**src/rtl/one_hot_encoder_pipe_if.sv**
```systemverilog
// Valid/ready bus for the one-hot to binary encoder stage.
// The master modport is the upstream/downstream side; the slave modport is the encoder.
interface one_hot_encoder_pipe_if #(
  parameter int N     = 8,
  parameter int W     = 3,
  parameter int CNT_W = 8
);
  logic             in_valid;
  logic             in_ready;
  logic [N-1:0]     in_onehot;
  logic             out_valid;
  logic             out_ready;
  logic [W-1:0]     out_code;
  logic             out_err_zero;
  logic             out_err_multi;
  logic [CNT_W-1:0] err_count;
  logic             clr_err;

  modport master (
    output in_valid, in_onehot, out_ready, clr_err,
    input  in_ready, out_valid, out_code, out_err_zero, out_err_multi, err_count
  );

  modport slave (
    input  in_valid, in_onehot, out_ready, clr_err,
    output in_ready, out_valid, out_code, out_err_zero, out_err_multi, err_count
  );
endinterface

```
**src/rtl/one_hot_encoder_pipe.sv**
```systemverilog
// One-hot to binary encoder behind a single registered valid/ready stage.
// Zero-hot and multi-hot words are flagged and counted in a saturating counter.
module one_hot_encoder_pipe #(
  parameter int N     = 8,
  parameter int W     = 3,
  parameter int CNT_W = 8
) (
  input logic                  clk,
  input logic                  rst_n,
  one_hot_encoder_pipe_if.slave bus
);

  logic [N-1:0]     word;
  logic [W-1:0]     enc_code;
  logic             enc_zero;
  logic             enc_multi;
  logic             in_fire;
  logic             out_fire;
  logic             out_valid_reg;
  logic [W-1:0]     out_code_reg;
  logic             err_zero_reg;
  logic             err_multi_reg;
  logic [CNT_W-1:0] err_count_reg;
  logic [CNT_W-1:0] cnt_base;
  logic [CNT_W-1:0] err_count_next;

  assign word = bus.in_onehot;

  // Scan from the top down so the lowest set bit is the last writer (LSB priority).
  always_comb begin
    enc_code = '0;
    for (int i = N - 1; i >= 0; i--) begin
      if (word[i]) begin
        enc_code = W'(i);
      end
    end
  end

  assign enc_zero  = (word == '0);
  assign enc_multi = |(word & (word - N'(1)));

  assign bus.in_ready = !out_valid_reg || bus.out_ready;
  assign in_fire      = bus.in_valid && bus.in_ready;
  assign out_fire     = out_valid_reg && bus.out_ready;

  // Clear is applied before counting, so clear plus an erroneous transfer yields 1.
  always_comb begin
    cnt_base       = bus.clr_err ? '0 : err_count_reg;
    err_count_next = cnt_base;
    if (in_fire && (enc_zero || enc_multi) && (cnt_base != '1)) begin
      err_count_next = cnt_base + CNT_W'(1);
    end
  end

  always_ff @(posedge clk or negedge rst_n) begin
    if (!rst_n) begin
      out_valid_reg <= 1'b0;
      out_code_reg  <= '0;
      err_zero_reg  <= 1'b0;
      err_multi_reg <= 1'b0;
      err_count_reg <= '0;
    end else begin
      err_count_reg <= err_count_next;
      if (in_fire) begin
        out_valid_reg <= 1'b1;
        out_code_reg  <= enc_code;
        err_zero_reg  <= enc_zero;
        err_multi_reg <= enc_multi;
      end else if (out_fire) begin
        out_valid_reg <= 1'b0;
      end
    end
  end

  assign bus.out_valid     = out_valid_reg;
  assign bus.out_code      = out_code_reg;
  assign bus.out_err_zero  = err_zero_reg;
  assign bus.out_err_multi = err_multi_reg;
  assign bus.err_count     = err_count_reg;

endmodule

```
**src/flat_wrapper.sv**
```systemverilog
// flat-port wrapper written by rule: the top's interface ports become plain ports
module one_hot_encoder_pipe_flat 
#(
  parameter int N     = 8,
  parameter int W     = 3,
  parameter int CNT_W = 8
)
  (clk, rst_n, bus_in_valid, bus_in_onehot, bus_out_ready, bus_clr_err, bus_in_ready, bus_out_valid, bus_out_code, bus_out_err_zero, bus_out_err_multi, bus_err_count);
  one_hot_encoder_pipe_if #(.N(N), .W(W), .CNT_W(CNT_W)) bus_i ();
  input logic clk;
  input logic rst_n;
  input wire logic [$bits(bus_i.in_valid)-1:0] bus_in_valid;
  input wire logic [$bits(bus_i.in_onehot)-1:0] bus_in_onehot;
  input wire logic [$bits(bus_i.out_ready)-1:0] bus_out_ready;
  input wire logic [$bits(bus_i.clr_err)-1:0] bus_clr_err;
  output wire logic [$bits(bus_i.in_ready)-1:0] bus_in_ready;
  output wire logic [$bits(bus_i.out_valid)-1:0] bus_out_valid;
  output wire logic [$bits(bus_i.out_code)-1:0] bus_out_code;
  output wire logic [$bits(bus_i.out_err_zero)-1:0] bus_out_err_zero;
  output wire logic [$bits(bus_i.out_err_multi)-1:0] bus_out_err_multi;
  output wire logic [$bits(bus_i.err_count)-1:0] bus_err_count;
  assign bus_i.in_valid = bus_in_valid;
  assign bus_i.in_onehot = bus_in_onehot;
  assign bus_i.out_ready = bus_out_ready;
  assign bus_i.clr_err = bus_clr_err;
  assign bus_in_ready = bus_i.in_ready;
  assign bus_out_valid = bus_i.out_valid;
  assign bus_out_code = bus_i.out_code;
  assign bus_out_err_zero = bus_i.out_err_zero;
  assign bus_out_err_multi = bus_i.out_err_multi;
  assign bus_err_count = bus_i.err_count;
  one_hot_encoder_pipe #(.N(N), .W(W), .CNT_W(CNT_W)) u_core (.clk(clk), .rst_n(rst_n), .bus(bus_i));
endmodule
```
**config.mk**
```make
export PLATFORM = asap7
export DESIGN_NAME = one_hot_encoder_pipe_flat
export DESIGN_NICKNAME = d
export VERILOG_FILES = /design/src/rtl/one_hot_encoder_pipe_if.sv /design/src/rtl/one_hot_encoder_pipe.sv /design/src/flat_wrapper.sv
export SDC_FILE = /design/constraint.sdc
export NUM_CORES = 1
export LEC_CHECK = 0
export BUFFER_PORTS_ARGS = -buffer_cell BUFx2_ASAP7_75t_R
export CAP_MARGIN = 40
export CORE_MARGIN = 1
export CORE_UTILIZATION = 48
export CORNER = TC
export CTS_CLUSTER_DIAMETER = 25
export CTS_CLUSTER_SIZE = 30
export DETAILED_ROUTE_END_ITERATION = 6
export PLACE_DENSITY_LB_ADDON = 0.3
export SYNTH_ARGS = -nofsm -noshare
export SYNTH_HDL_FRONTEND = slang
export SYNTH_SLANG_ARGS = --single-unit
```
**constraint.sdc**
```tcl
# times in ps, capacitances in fF
create_clock -name clk -period 444 [get_ports clk]
set_input_delay 133.2 -clock clk [delete_from_list [all_inputs] [get_ports clk]]
set_output_delay 133.2 -clock clk [all_outputs]
set_load 10 [all_outputs]
```
==> PnR_summary.wiki, run 1 <==
{| class="wikitable"
! Metric !! Value
|-
| Result of the run || complete, no violations
|-
| Final nets || 163
|-
| Share of the clock period used by the worst path after layout || 0.788
|-
| Number of global-route vias before repair || 1056
|-
| Cells taking the most area after synthesis || DFFASRHQNx1_ASAP7_75t_R (37%), INVx1_ASAP7_75t_R (6.8%), OR4x1_ASAP7_75t_R (5.7%), NOR2x1_ASAP7_75t_R (4.9%), OAI21x1_ASAP7_75t_R (4.9%)
|-
| Stage delay of the slowest cell on the critical path || 63 ps
|-
| Max Clock Skew || 4.64 ps
|-
| Global placer's final weighted congestion || 0.486
|-
| Path type of the worst min-delay path || flip-flop to flip-flop
|-
| Buffer type at the clock tree root || BUFx2_ASAP7_75t_R
|-
| Std-Cell Rows || 19
|-
| Global Route Usage Sum || 0.0599
|-
| Non-filler instance count after layout || 187
|-
| Post-route setup slack || 94.0 ps
|-
| Antenna-violating nets left || 0
|-
| Post-synth top area share || 0.374
|-
| Clock H-tree levels || 1
|-
| Maximum clock insertion buffer count || 2
|-
| Num CTS Buffers || 3
|-
| Vertical extent of the die || 7.44 um
|-
| CTS tree || built
|-
| Post-Syn Instances || 112
|-
| Cells traversed along the worst timing path || BUFx2, OR4x1, NAND2x1, OA21x2, OA211x2, NOR2x1, XNOR2x2
|-
| Family of cells with the greatest summed delay on the critical path || simple AND/OR/NAND/NOR gates
|-
| Kind of critical path || input port to flip-flop
|-
| Max Cap Violations || 0
|-
| Number of fillers in the final layout || 179
|-
| Clock sink total || 14
|-
| Transition time at the pin with the least slew margin || 67.4 ps
|-
| Mean instance size in the synthesized netlist || 0.127 um^2
|-
| Antenna cell count || 0
|-
| Largest family of logic cells by synthesized area || simple AND/OR/NAND/NOR gates
|-
| Summed instance area of the synthesized netlist || 14.2 um^2
|-
| Initial core utilization || 0.513
|-
| Via-to-Cell Ratio || 5.78
|-
| Wire length after detailed routing || 258 um
|-
| Port Buffers || 27
|-
| Share of layout cells above drive strength 1 || 0.356
|-
| Startpoint Class || input port
|-
| Largest fanout on the critical path || 9
|-
| Skew-Pair Late Insertion Delay || 43 ps
|-
| Most frequent cells in the layout || BUFx2_ASAP7_75t_R (30), INVx1_ASAP7_75t_R (22), DFFASRHQNx1_ASAP7_75t_R (14), TIEHIx1_ASAP7_75t_R (14)
|-
| Number of instances resized during post-cts repair || 0
|-
| Largest area contributor in the netlist || DFFASRHQNx1_ASAP7_75t_R
|-
| DR iter-0 viols || 26
|-
| Vias after detailed routing || 1080
|-
| Unrepaired setup endpoints after global routing || false
|-
| Compound-cell area share of the yosys netlist || 0.208
|-
| Worst hold slack || 56.2 ps
|-
| CP max stage cell || OR4x1_ASAP7_75t_R
|-
| Number of hold buffers added after cts || 0
|-
| Multi-input gate area in the final layout || 7.16 um^2
|-
| Area enclosed by the die boundary || 55.3 um^2
|-
| Final routed wire length divided by cell count || 1.38 um
|-
| Worst vdd rail ir drop || 0.00263 V
|-
| Final cell area excluding filler cells || 17.5 um^2
|-
| Post-route setup TNS || 0 ps
|-
| Placeable Area || 27.7 um^2
|-
| Count of final max-slew check failures || 0
|-
| Number of endpoints with negative hold slack in the final report || 0
|-
| Number of setup buffers added after CTS || 0
|-
| CTS clk-pin slew, worst paths || 25 ps
|-
| Max_slew headroom || 0.790
|-
| Number of buffer and inverter instances along the worst setup path || 1
|-
| Worst slack at placement || 51.3 ps
|-
| Most frequent standard cell in the layout excluding fill and tap cells || BUFx2_ASAP7_75t_R
|-
| Storage element area || 5.31 um^2
|-
| Highest attainable clock frequency || 2.86 GHz
|-
| Total Power || 0.0870 mW
|-
| Distinct cell type count after synthesis || 28
|-
| Synthesized flop and latch total || 14
|-
| Post-detailed-placement half-perimeter wirelength || 211 um
|-
| Data required time of the worst path || 471 ps
|-
| Xor and xnor fraction of the mapped netlist area || 0.0349
|-
| Max FFs per register || 8
|-
| Power density over the cells || 4970 nW/um^2
|-
| Pin count of the biggest net entering global routing || 15
|-
| Simple-Gate Fraction of Synth Area || 0.240
|-
| Top-Level Pins || 28
|-
| Number of placed cells counting well taps || 183
|-
| Overflow after GRT || 0
|-
| Standard cell area after detailed placement || 17.1 um^2
|-
| Final critical-path required period || 350 ps
|-
| Setup violations, final || 0
|-
| Post-layout utilization of the core || 0.632
|-
| Post-synthesis sequential area ratio || 0.374
|-
| Area Overhead vs Synth || 23.3%
|-
| DIE WIDTH || 7.44 um
|-
| Endpoint type of the worst setup path || flip-flop
|-
| Number of warnings reported in the yosys synthesis log || 1
|-
| Share of synthesized cell area in full adder, half adder and majority cells || 0.0205
|-
| Arrival time of the worst setup path || 377 ps
|-
| Static power due to leakage || 12.0 nW
|-
| First-pass iteration count of the detailed router || 2
|-
| Final routed DRC violation total || 0
|-
| First-pass GRT wire length || 442 um
|}
per-layer routing:
layer / vias to the layer above / wire, um / global-route usage
M1: 435 / - / -
M2: 572 / 95 / 0.126
M3: 57 / 125 / 0.115
M4: 16 / 22 / 0.0246
M5: 0 / 14 / 0.0288
M6: 0 / 0 / 0
M7: - / 0 / 0
Yosys cell counts:
master / instances
OR2x2_ASAP7_75t_R: 5
OA33x2_ASAP7_75t_R: 1
AND2x2_ASAP7_75t_R: 3
OR3x1_ASAP7_75t_R: 6
AO21x1_ASAP7_75t_R: 3
OA21x2_ASAP7_75t_R: 6
INVx1_ASAP7_75t_R: 22
BUFx6f_ASAP7_75t_R: 3
AO22x1_ASAP7_75t_R: 1
AND3x1_ASAP7_75t_R: 1
XNOR2x2_ASAP7_75t_R: 1
AO221x1_ASAP7_75t_R: 1
MAJx3_ASAP7_75t_R: 2
DFFASRHQNx1_ASAP7_75t_R: 14
BUFx2_ASAP7_75t_R: 4
OAI21x1_ASAP7_75t_R: 6
NOR2x1_ASAP7_75t_R: 8
OR5x1_ASAP7_75t_R: 1
AOI22x1_ASAP7_75t_R: 1
TIEHIx1_ASAP7_75t_R: 1
XOR2x2_ASAP7_75t_R: 1
OR4x1_ASAP7_75t_R: 8
NAND2x1_ASAP7_75t_R: 4
XNOR2x1_ASAP7_75t_R: 1
OR4x2_ASAP7_75t_R: 1
AO32x1_ASAP7_75t_R: 3
OA211x2_ASAP7_75t_R: 2
AOI21x1_ASAP7_75t_R: 2
where the power goes:
part	leakage [nW]	switching [mW]	internal, mW	total (mW)
logic	9.41	0.0203	0.0104	0.0307
registers	2.18	0.00212	0.0275	0.0296
clock network	0.443	0.0122	0.0144	0.0267
area by class of cell:
cell class | count | share of cell area
Inverter | 22 | 0.0550
Sequential cell | 14 | 0.303
Clock buffer | 4 | 0.0225
Timing Repair Buffer | 27 | 0.112
Tap cell | 38 | 0.0633
Tie cell | 14 | 0.0350
Multi-Input combinational cell | 68 | 0.409
cell families (layout without fill, tap and decap cells):
| logic type | Yosys count | after routing |
|---|---|---|
| AO/OA/AOI/OAI | 26 | 26 |
| XOR/XNOR | 3 | 3 |
| adder cells (fa/ha/maj) | 2 | 2 |
| buffers and inverters | 29 | 53 |
| flip-flops | 14 | 14 |
| other | 1 | 14 |
| AND/OR/NAND/NOR | 37 | 37 |
final timing paths:
check	startpoint	endpoint	slack [ps]	cells past startpoint
worst min register to register	u_core.bus.out_err_zero	u_core.bus.out_err_zero	56	1
worst max-delay path	bus_in_onehot[0]	u_core.bus.err_count[0]	94	7
min in group asynchronous	rst_n	u_core.bus.err_count[3]	89	1
worst max register to register	u_core.bus.err_count[1]	u_core.bus.err_count[0]	149	6
max in group asynchronous	rst_n	u_core.bus.out_err_zero	334	1
worst min-delay path	u_core.bus.out_err_zero	u_core.bus.out_err_zero	56	1
Power figures use the tool's default switching activity.
==> run 2: changes to the inputs <==
- clock period: 444 -> 290 ps (I/O delays scaled with it)
==> PnR_summary.wiki, run 2 (same netlist as run 1, synthesis figures left out) <==
{| class="wikitable"
! Metric !! Value
|-
| CTS clk-pin slew, worst paths || 29 ps
|-
| Count of final max-slew check failures || 0
|-
| Overflow after GRT || 0
|-
| Cells traversed along the worst timing path || BUFx2, OR4x1, NAND2x1, OA21x2, OA211x2, NOR2x1, XNOR2x2
|-
| Number of global-route vias before repair || 1180
|-
| Largest fanout on the critical path || 9
|-
| Area enclosed by the die boundary || 55.3 um^2
|-
| Result of the run || complete, no violations
|-
| DR iter-0 viols || 31
|-
| Clock network fraction of design power || 0.295
|-
| Top-Level Pins || 28
|-
| Number of fillers in the final layout || 145
|-
| Setup crit end || u_core.bus.err_count[0]
|-
| Transition time at the pin with the least slew margin || 61.9 ps
|-
| Antenna cell count || 0
|-
| Sw frac || 0.395
|-
| Most frequent standard cell in the layout excluding fill and tap cells || BUFx2_ASAP7_75t_R
|-
| Final routed DRC violation total || 0
|-
| Setup slack of the most critical reg-to-reg path || 13 ps
|-
| Via-to-Cell Ratio || 5.81
|-
| Internal power contribution || 0.0851 mW
|-
| Startpoint Class || input port
|-
| Standard cell area after detailed placement || 18.8 um^2
|-
| Num CTS Buffers || 3
|-
| Stage delay of the slowest cell on the critical path || 54 ps
|-
| Vias after detailed routing || 1197
|-
| Max_slew headroom || 0.806
|-
| R2r worst-path depth || 6
|-
| Number of setup buffers added after CTS || 0
|-
| Endpoint type of the worst setup path || flip-flop
|-
| Share of layout cells above drive strength 1 || 0.435
|-
| Max FFs per register || 8
|-
| Unrepaired setup endpoints after global routing || false
|-
| Arrival time of the worst setup path || 311 ps
|-
| Path type of the worst min-delay path || input port to async pin
|-
| DIE WIDTH || 7.44 um
|-
| Maximum clock insertion buffer count || 2
|-
| Power density over the cells || 7310 nW/um^2
|-
| Data required time of the worst path || 317 ps
|-
| Max Cap Violations || 0
|-
| Worst vdd rail ir drop || 0.00463 V
|-
| Static power due to leakage || 14.7 nW
|-
| Post-detailed-placement half-perimeter wirelength || 243 um
|-
| Setup violations, final || 0
|-
| Area Overhead vs Synth || 35.4%
|-
| Final critical-path required period || 284 ps
|-
| Crit path launch || bus_in_onehot[0]
|-
| Highest attainable clock frequency || 3.52 GHz
|-
| Global Route Usage Sum || 0.0664
|-
| First-pass iteration count of the detailed router || 2
|-
| Skew-Pair Late Insertion Delay || 43 ps
|-
| Most frequent cells in the layout || BUFx2_ASAP7_75t_R (30), INVx1_ASAP7_75t_R (22), BUFx3_ASAP7_75t_R (19), DFFASRHQNx1_ASAP7_75t_R (14), TIEHIx1_ASAP7_75t_R (14)
|-
| Initial core utilization || 0.513
|-
| Combinational group share of total power || 0.391
|-
| Max Clock Skew || 4.19 ps
|-
| Kind of critical path || input port to flip-flop
|-
| Wire length after detailed routing || 286 um
|-
| Clock H-tree levels || 1
|-
| Clock sink total || 14
|-
| Net Switching || 0.0555 mW
|-
| Final cell area excluding filler cells || 19.2 um^2
|-
| Port Buffers || 27
|-
| Final routed wire length divided by cell count || 1.39 um
|-
| Buffer type at the clock tree root || BUFx2_ASAP7_75t_R
|-
| Share of power burned in registers || 0.314
|-
| End of the worst register-to-register path || u_core.bus.err_count[0]
|-
| Final nets || 182
|-
| Antenna-violating nets left || 0
|-
| CP max stage cell || OR4x1_ASAP7_75t_R
|-
| Placeable Area || 27.7 um^2
|-
| Number of instances resized during post-cts repair || 0
|-
| Std-Cell Rows || 19
|-
| Pin count of the biggest net entering global routing || 15
|-
| Vertical extent of the die || 7.44 um
|-
| Post-route setup TNS || 0 ps
|-
| Number of hold buffers added after cts || 0
|-
| Number of endpoints with negative hold slack in the final report || 0
|-
| Share of the clock period used by the worst path after layout || 0.979
|-
| CTS tree || built
|-
| First-pass GRT wire length || 500 um
|-
| Crit Reg-Reg Startpoint || u_core.bus.err_count[5]
|-
| Global placer's final weighted congestion || 0.521
|}
## run 2: cell type report
class	count	area [um^2]	share of cell area
multi-input combinational	68	7.22	0.375
sequential	14	5.31	0.276
timing repair buffer	46	3.63	0.189
tap	38	1.11	0.0576
inverter	22	0.962	0.0500
tie	14	0.612	0.0318
clock buffer	4	0.394	0.0205
## run 2: worst min path at each step
stage | to | cells after the start | start
finish | u_core.bus.err_count[1] | 1 | rst_n
global placement | u_core.bus.out_err_zero | 1 | u_core.bus.out_err_zero
global route | u_core.bus.err_count[1] | 1 | rst_n
detailed placement | u_core.bus.out_err_zero | 1 | u_core.bus.out_err_zero
floorplan | u_core.bus.out_code[1] | 1 | u_core.bus.out_code[1]
CTS | u_core.bus.err_count[1] | 1 | rst_n
## run 2: worst max-delay path: cells and delay by family
kind	cells	cell delay (ps)
AO/OA/AOI/OAI	2	64
XOR/XNOR	1	35
buffers and inverters	1	17
AND/OR/NAND/NOR	3	106
## run 2: per-layer routing
layer / wire (um) / share of wire / GRT usage / vias up
M6: 0 / 0 / 0 / 0
M3: 138 / 0.48 / 0.130 / 73
M1: - / - / - / 473
M2: 106 / 0.37 / 0.144 / 632
M5: 16 / 0.056 / 0.0273 / 0
M4: 24 / 0.084 / 0.0225 / 19
M7: 0 / 0 / 0 / -
## run 2: through the flow
stage,setup WS [ps],util,cells,hold slack [ps],power (mW)
floorplan,-16.5,-,125,54.7,0.0843
global placement,-30.6,0.680,202,56.5,0.0994
detailed placement,-37.0,0.680,202,56.9,0.100
CTS,9.10,0.694,206,43.2,0.141
global route,4.82,0.694,206,41.6,0.145
finish,6.18,0.694,206,42.0,0.141
## run 2: power by group through the flow
stage | Clock (mW) | Sequential [mW] | Combinational, mW
after floorplan | 0 | 0.0458 | 0.0385
after global placement | 0 | 0.0453 | 0.0541
after detailed placement | 0 | 0.0454 | 0.0549
after CTS | 0.0419 | 0.0442 | 0.0550
after global routing | 0.0440 | 0.0443 | 0.0570
final | 0.0414 | 0.0441 | 0.0550
==> run 3: changes to the inputs <==
==> constraint.sdc (replaced) <==
# times in ps, capacitances in fF
create_clock -name clk -period 290 [get_ports clk]
set_input_delay 0 -clock clk [delete_from_list [all_inputs] [get_ports clk]]
set_output_delay 0 -clock clk [all_outputs]
set_load 10 [all_outputs]
==> PnR_summary.wiki, run 3 (same netlist as run 1, synthesis figures left out) <==
{| class="wikitable"
! Metric !! Value
|-
| Result of the run || complete, no violations
|-
| Layer carrying the most global-route usage || M2
|-
| Buffer type at the clock tree root || BUFx2_ASAP7_75t_R
|-
| Share of the clock period used by the worst path after layout || 0.970
|-
| CP max stage cell || DFFASRHQNx1_ASAP7_75t_R
|-
| Global Route Usage Sum || 0.0617
|-
| Final nets || 179
|-
| Path type of the worst min-delay path || input port to async pin
|-
| Number of endpoints with negative hold slack in the final report || 0
|-
| CTS tree || built
|-
| Clock sink total || 14
|-
| Family of cells with the greatest summed delay on the critical path || simple AND/OR/NAND/NOR gates
|-
| Cells traversed along the worst timing path || OR4x1, NOR2x1, AND3x1, OR2x2, NOR2x1, XNOR2x2
|-
| Endpoint type of the worst setup path || flip-flop
|-
| Data required time of the worst path || 315 ps
|-
| Clock H-tree levels || 1
|-
| Count of final max-slew check failures || 0
|-
| Stage delay of the slowest cell on the critical path || 68 ps
|-
| Post-route setup TNS || 0 ps
|-
| Num CTS Buffers || 3
|-
| Pin count of the biggest net entering global routing || 15
|-
| Maximum clock insertion buffer count || 2
|-
| Std-Cell Rows || 19
|-
| Final critical-path required period || 281 ps
|-
| Area enclosed by the die boundary || 55.3 um^2
|-
| Max Clock Skew || 3.76 ps
|-
| Final routed wire length divided by cell count || 1.33 um
|-
| Vertical extent of the die || 7.44 um
|-
| Via-to-Cell Ratio || 5.83
|-
| M2 track demand over resource in global routing || 0.127
|-
| Post-detailed-placement half-perimeter wirelength || 214 um
|-
| Power density over the cells || 6740 nW/um^2
|-
| Highest attainable clock frequency || 3.56 GHz
|-
| Number of buffer and inverter instances along the worst setup path || 0
|-
| Port Buffers || 27
|-
| Unrepaired setup endpoints after global routing || false
|-
| Max_slew headroom || 0.789
|-
| Post-layout utilization of the core || 0.670
|-
| CTS clk-pin slew, worst paths || 25 ps
|-
| Wire length after detailed routing || 268 um
|-
| Share of power burned in registers || 0.352
|-
| Net Switching || 0.0528 mW
|-
| Transition time at the pin with the least slew margin || 67.6 ps
|-
| Share of layout cells above drive strength 1 || 0.415
|-
| Worst vdd rail ir drop || 0.00358 V
|-
| Number of fillers in the final layout || 165
|-
| M4 usage || 0.0261
|-
| Number of global-route vias before repair || 1137
|-
| Routing usage on M3 || 0.123
|-
| Initial core utilization || 0.513
|-
| Overflow after GRT || 0
|-
| DIE WIDTH || 7.44 um
|-
| Most frequent cells in the layout || BUFx2_ASAP7_75t_R (42), INVx1_ASAP7_75t_R (22), DFFASRHQNx1_ASAP7_75t_R (14), TIEHIx1_ASAP7_75t_R (14)
|-
| Final routed DRC violation total || 0
|-
| Area Overhead vs Synth || 30.7%
|-
| Max FFs per register || 8
|-
| Max Cap Violations || 0
|-
| Skew-Pair Late Insertion Delay || 42 ps
|-
| Sw frac || 0.422
|-
| DR iter-0 viols || 17
|-
| First-pass GRT wire length || 461 um
|-
| First-pass iteration count of the detailed router || 2
|-
| Static power due to leakage || 13.3 nW
|-
| Setup violations, final || 0
|-
| Placeable Area || 27.7 um^2
|-
| Internal power contribution || 0.0723 mW
|-
| Top-Level Pins || 28
|-
| Antenna cell count || 0
|-
| Startpoint Class || flip-flop
|-
| Global placer's final weighted congestion || 0.483
|-
| Largest fanout on the critical path || 5
|-
| Combinational group share of total power || 0.424
|-
| Kind of critical path || flip-flop to flip-flop
|-
| Clock network fraction of design power || 0.224
|-
| Most frequent standard cell in the layout excluding fill and tap cells || BUFx2_ASAP7_75t_R
|-
| Antenna-violating nets left || 0
|-
| Most prevalent standard cell on the critical path || NOR2x1_ASAP7_75t_R
|-
| Arrival time of the worst setup path || 306 ps
|-
| Vias after detailed routing || 1177
|}
[run 3: cell count changes in the layout (fill, tap and decap cells not counted), sizes merged]
cell  change
BUF       -4
[run 3: path summary, 6_finish.rpt]
path | startpoint | to | slack (ps) | depth (start not counted)
max | u_core.bus.err_count[3] | u_core.bus.err_count[0] | 9 | 6
min | rst_n | u_core.bus.err_count[3] | 4 | 4
max reg2reg | u_core.bus.err_count[3] | u_core.bus.err_count[0] | 9 | 6
min reg2reg | u_core.bus.out_code[1] | u_core.bus.out_code[1] | 56 | 1
max in group asynchronous | rst_n | u_core.bus.out_err_multi | 265 | 4
min in group clk | bus_in_onehot[5] | u_core.bus.out_err_zero | 5 | 4
[run 3: what timing repair did]
action | in CTS | in global routing
endpoints found under the setup margin | 0 | 0
setup buffers | 0 | 0
resized for setup | 0 | 0
hold buffers | 12 | 0
hold endpoints to repair | 20 | 0
[run 3: metal layers]
| metal | up-vias | wire length [um] |
|---|---|---|
| M3 | 72 | 134 |
| M7 | - | 0 |
| M6 | 0 | 0 |
| M2 | 621 | 95 |
| M1 | 466 | - |
| M4 | 18 | 26 |
| M5 | 0 | 12 |
[run 3: power groups by stage]
stage	Combinational [mW]	Clock (mW)	Sequential, mW
floorplan	0.0378	0	0.0458
detailed placement	0.0505	0	0.0452
global placement	0.0499	0	0.0452
finish	0.0531	0.0281	0.0440
global route	0.0551	0.0302	0.0442
CTS	0.0532	0.0285	0.0440
[run 3: metrics by stage]
step	hold WS, ps	power [mW]	cells	cell area, um^2	setup WS (ps)
floorplan	-21.2	0.0837	125	14.8	11.1
global placement	7.93	0.0951	187	17.5	23.1
detailed placement	8.14	0.0957	187	17.5	18.5
CTS	3.63	0.126	202	18.6	11.5
global route	4.71	0.129	202	18.6	2.43
finish	3.56	0.125	202	18.6	8.74
[run 3: tightest hold or removal path, cell delays in order]
cell	delay (ps)
BUFx2_ASAP7_75t_R	13
BUFx2_ASAP7_75t_R	16
BUFx2_ASAP7_75t_R	16
BUFx2_ASAP7_75t_R	37
[run 3: area by class of cell]
type / count / area, um^2 / share of cell area
Timing Repair Buffer: 43 / 3.19 / 0.172
Inverter: 22 / 0.962 / 0.0518
Clock buffer: 3 / 0.219 / 0.0118
Tap cell: 38 / 1.11 / 0.0597
Multi-Input combinational cell: 68 / 7.16 / 0.386
Sequential cell: 14 / 5.31 / 0.286
Tie cell: 14 / 0.612 / 0.0330
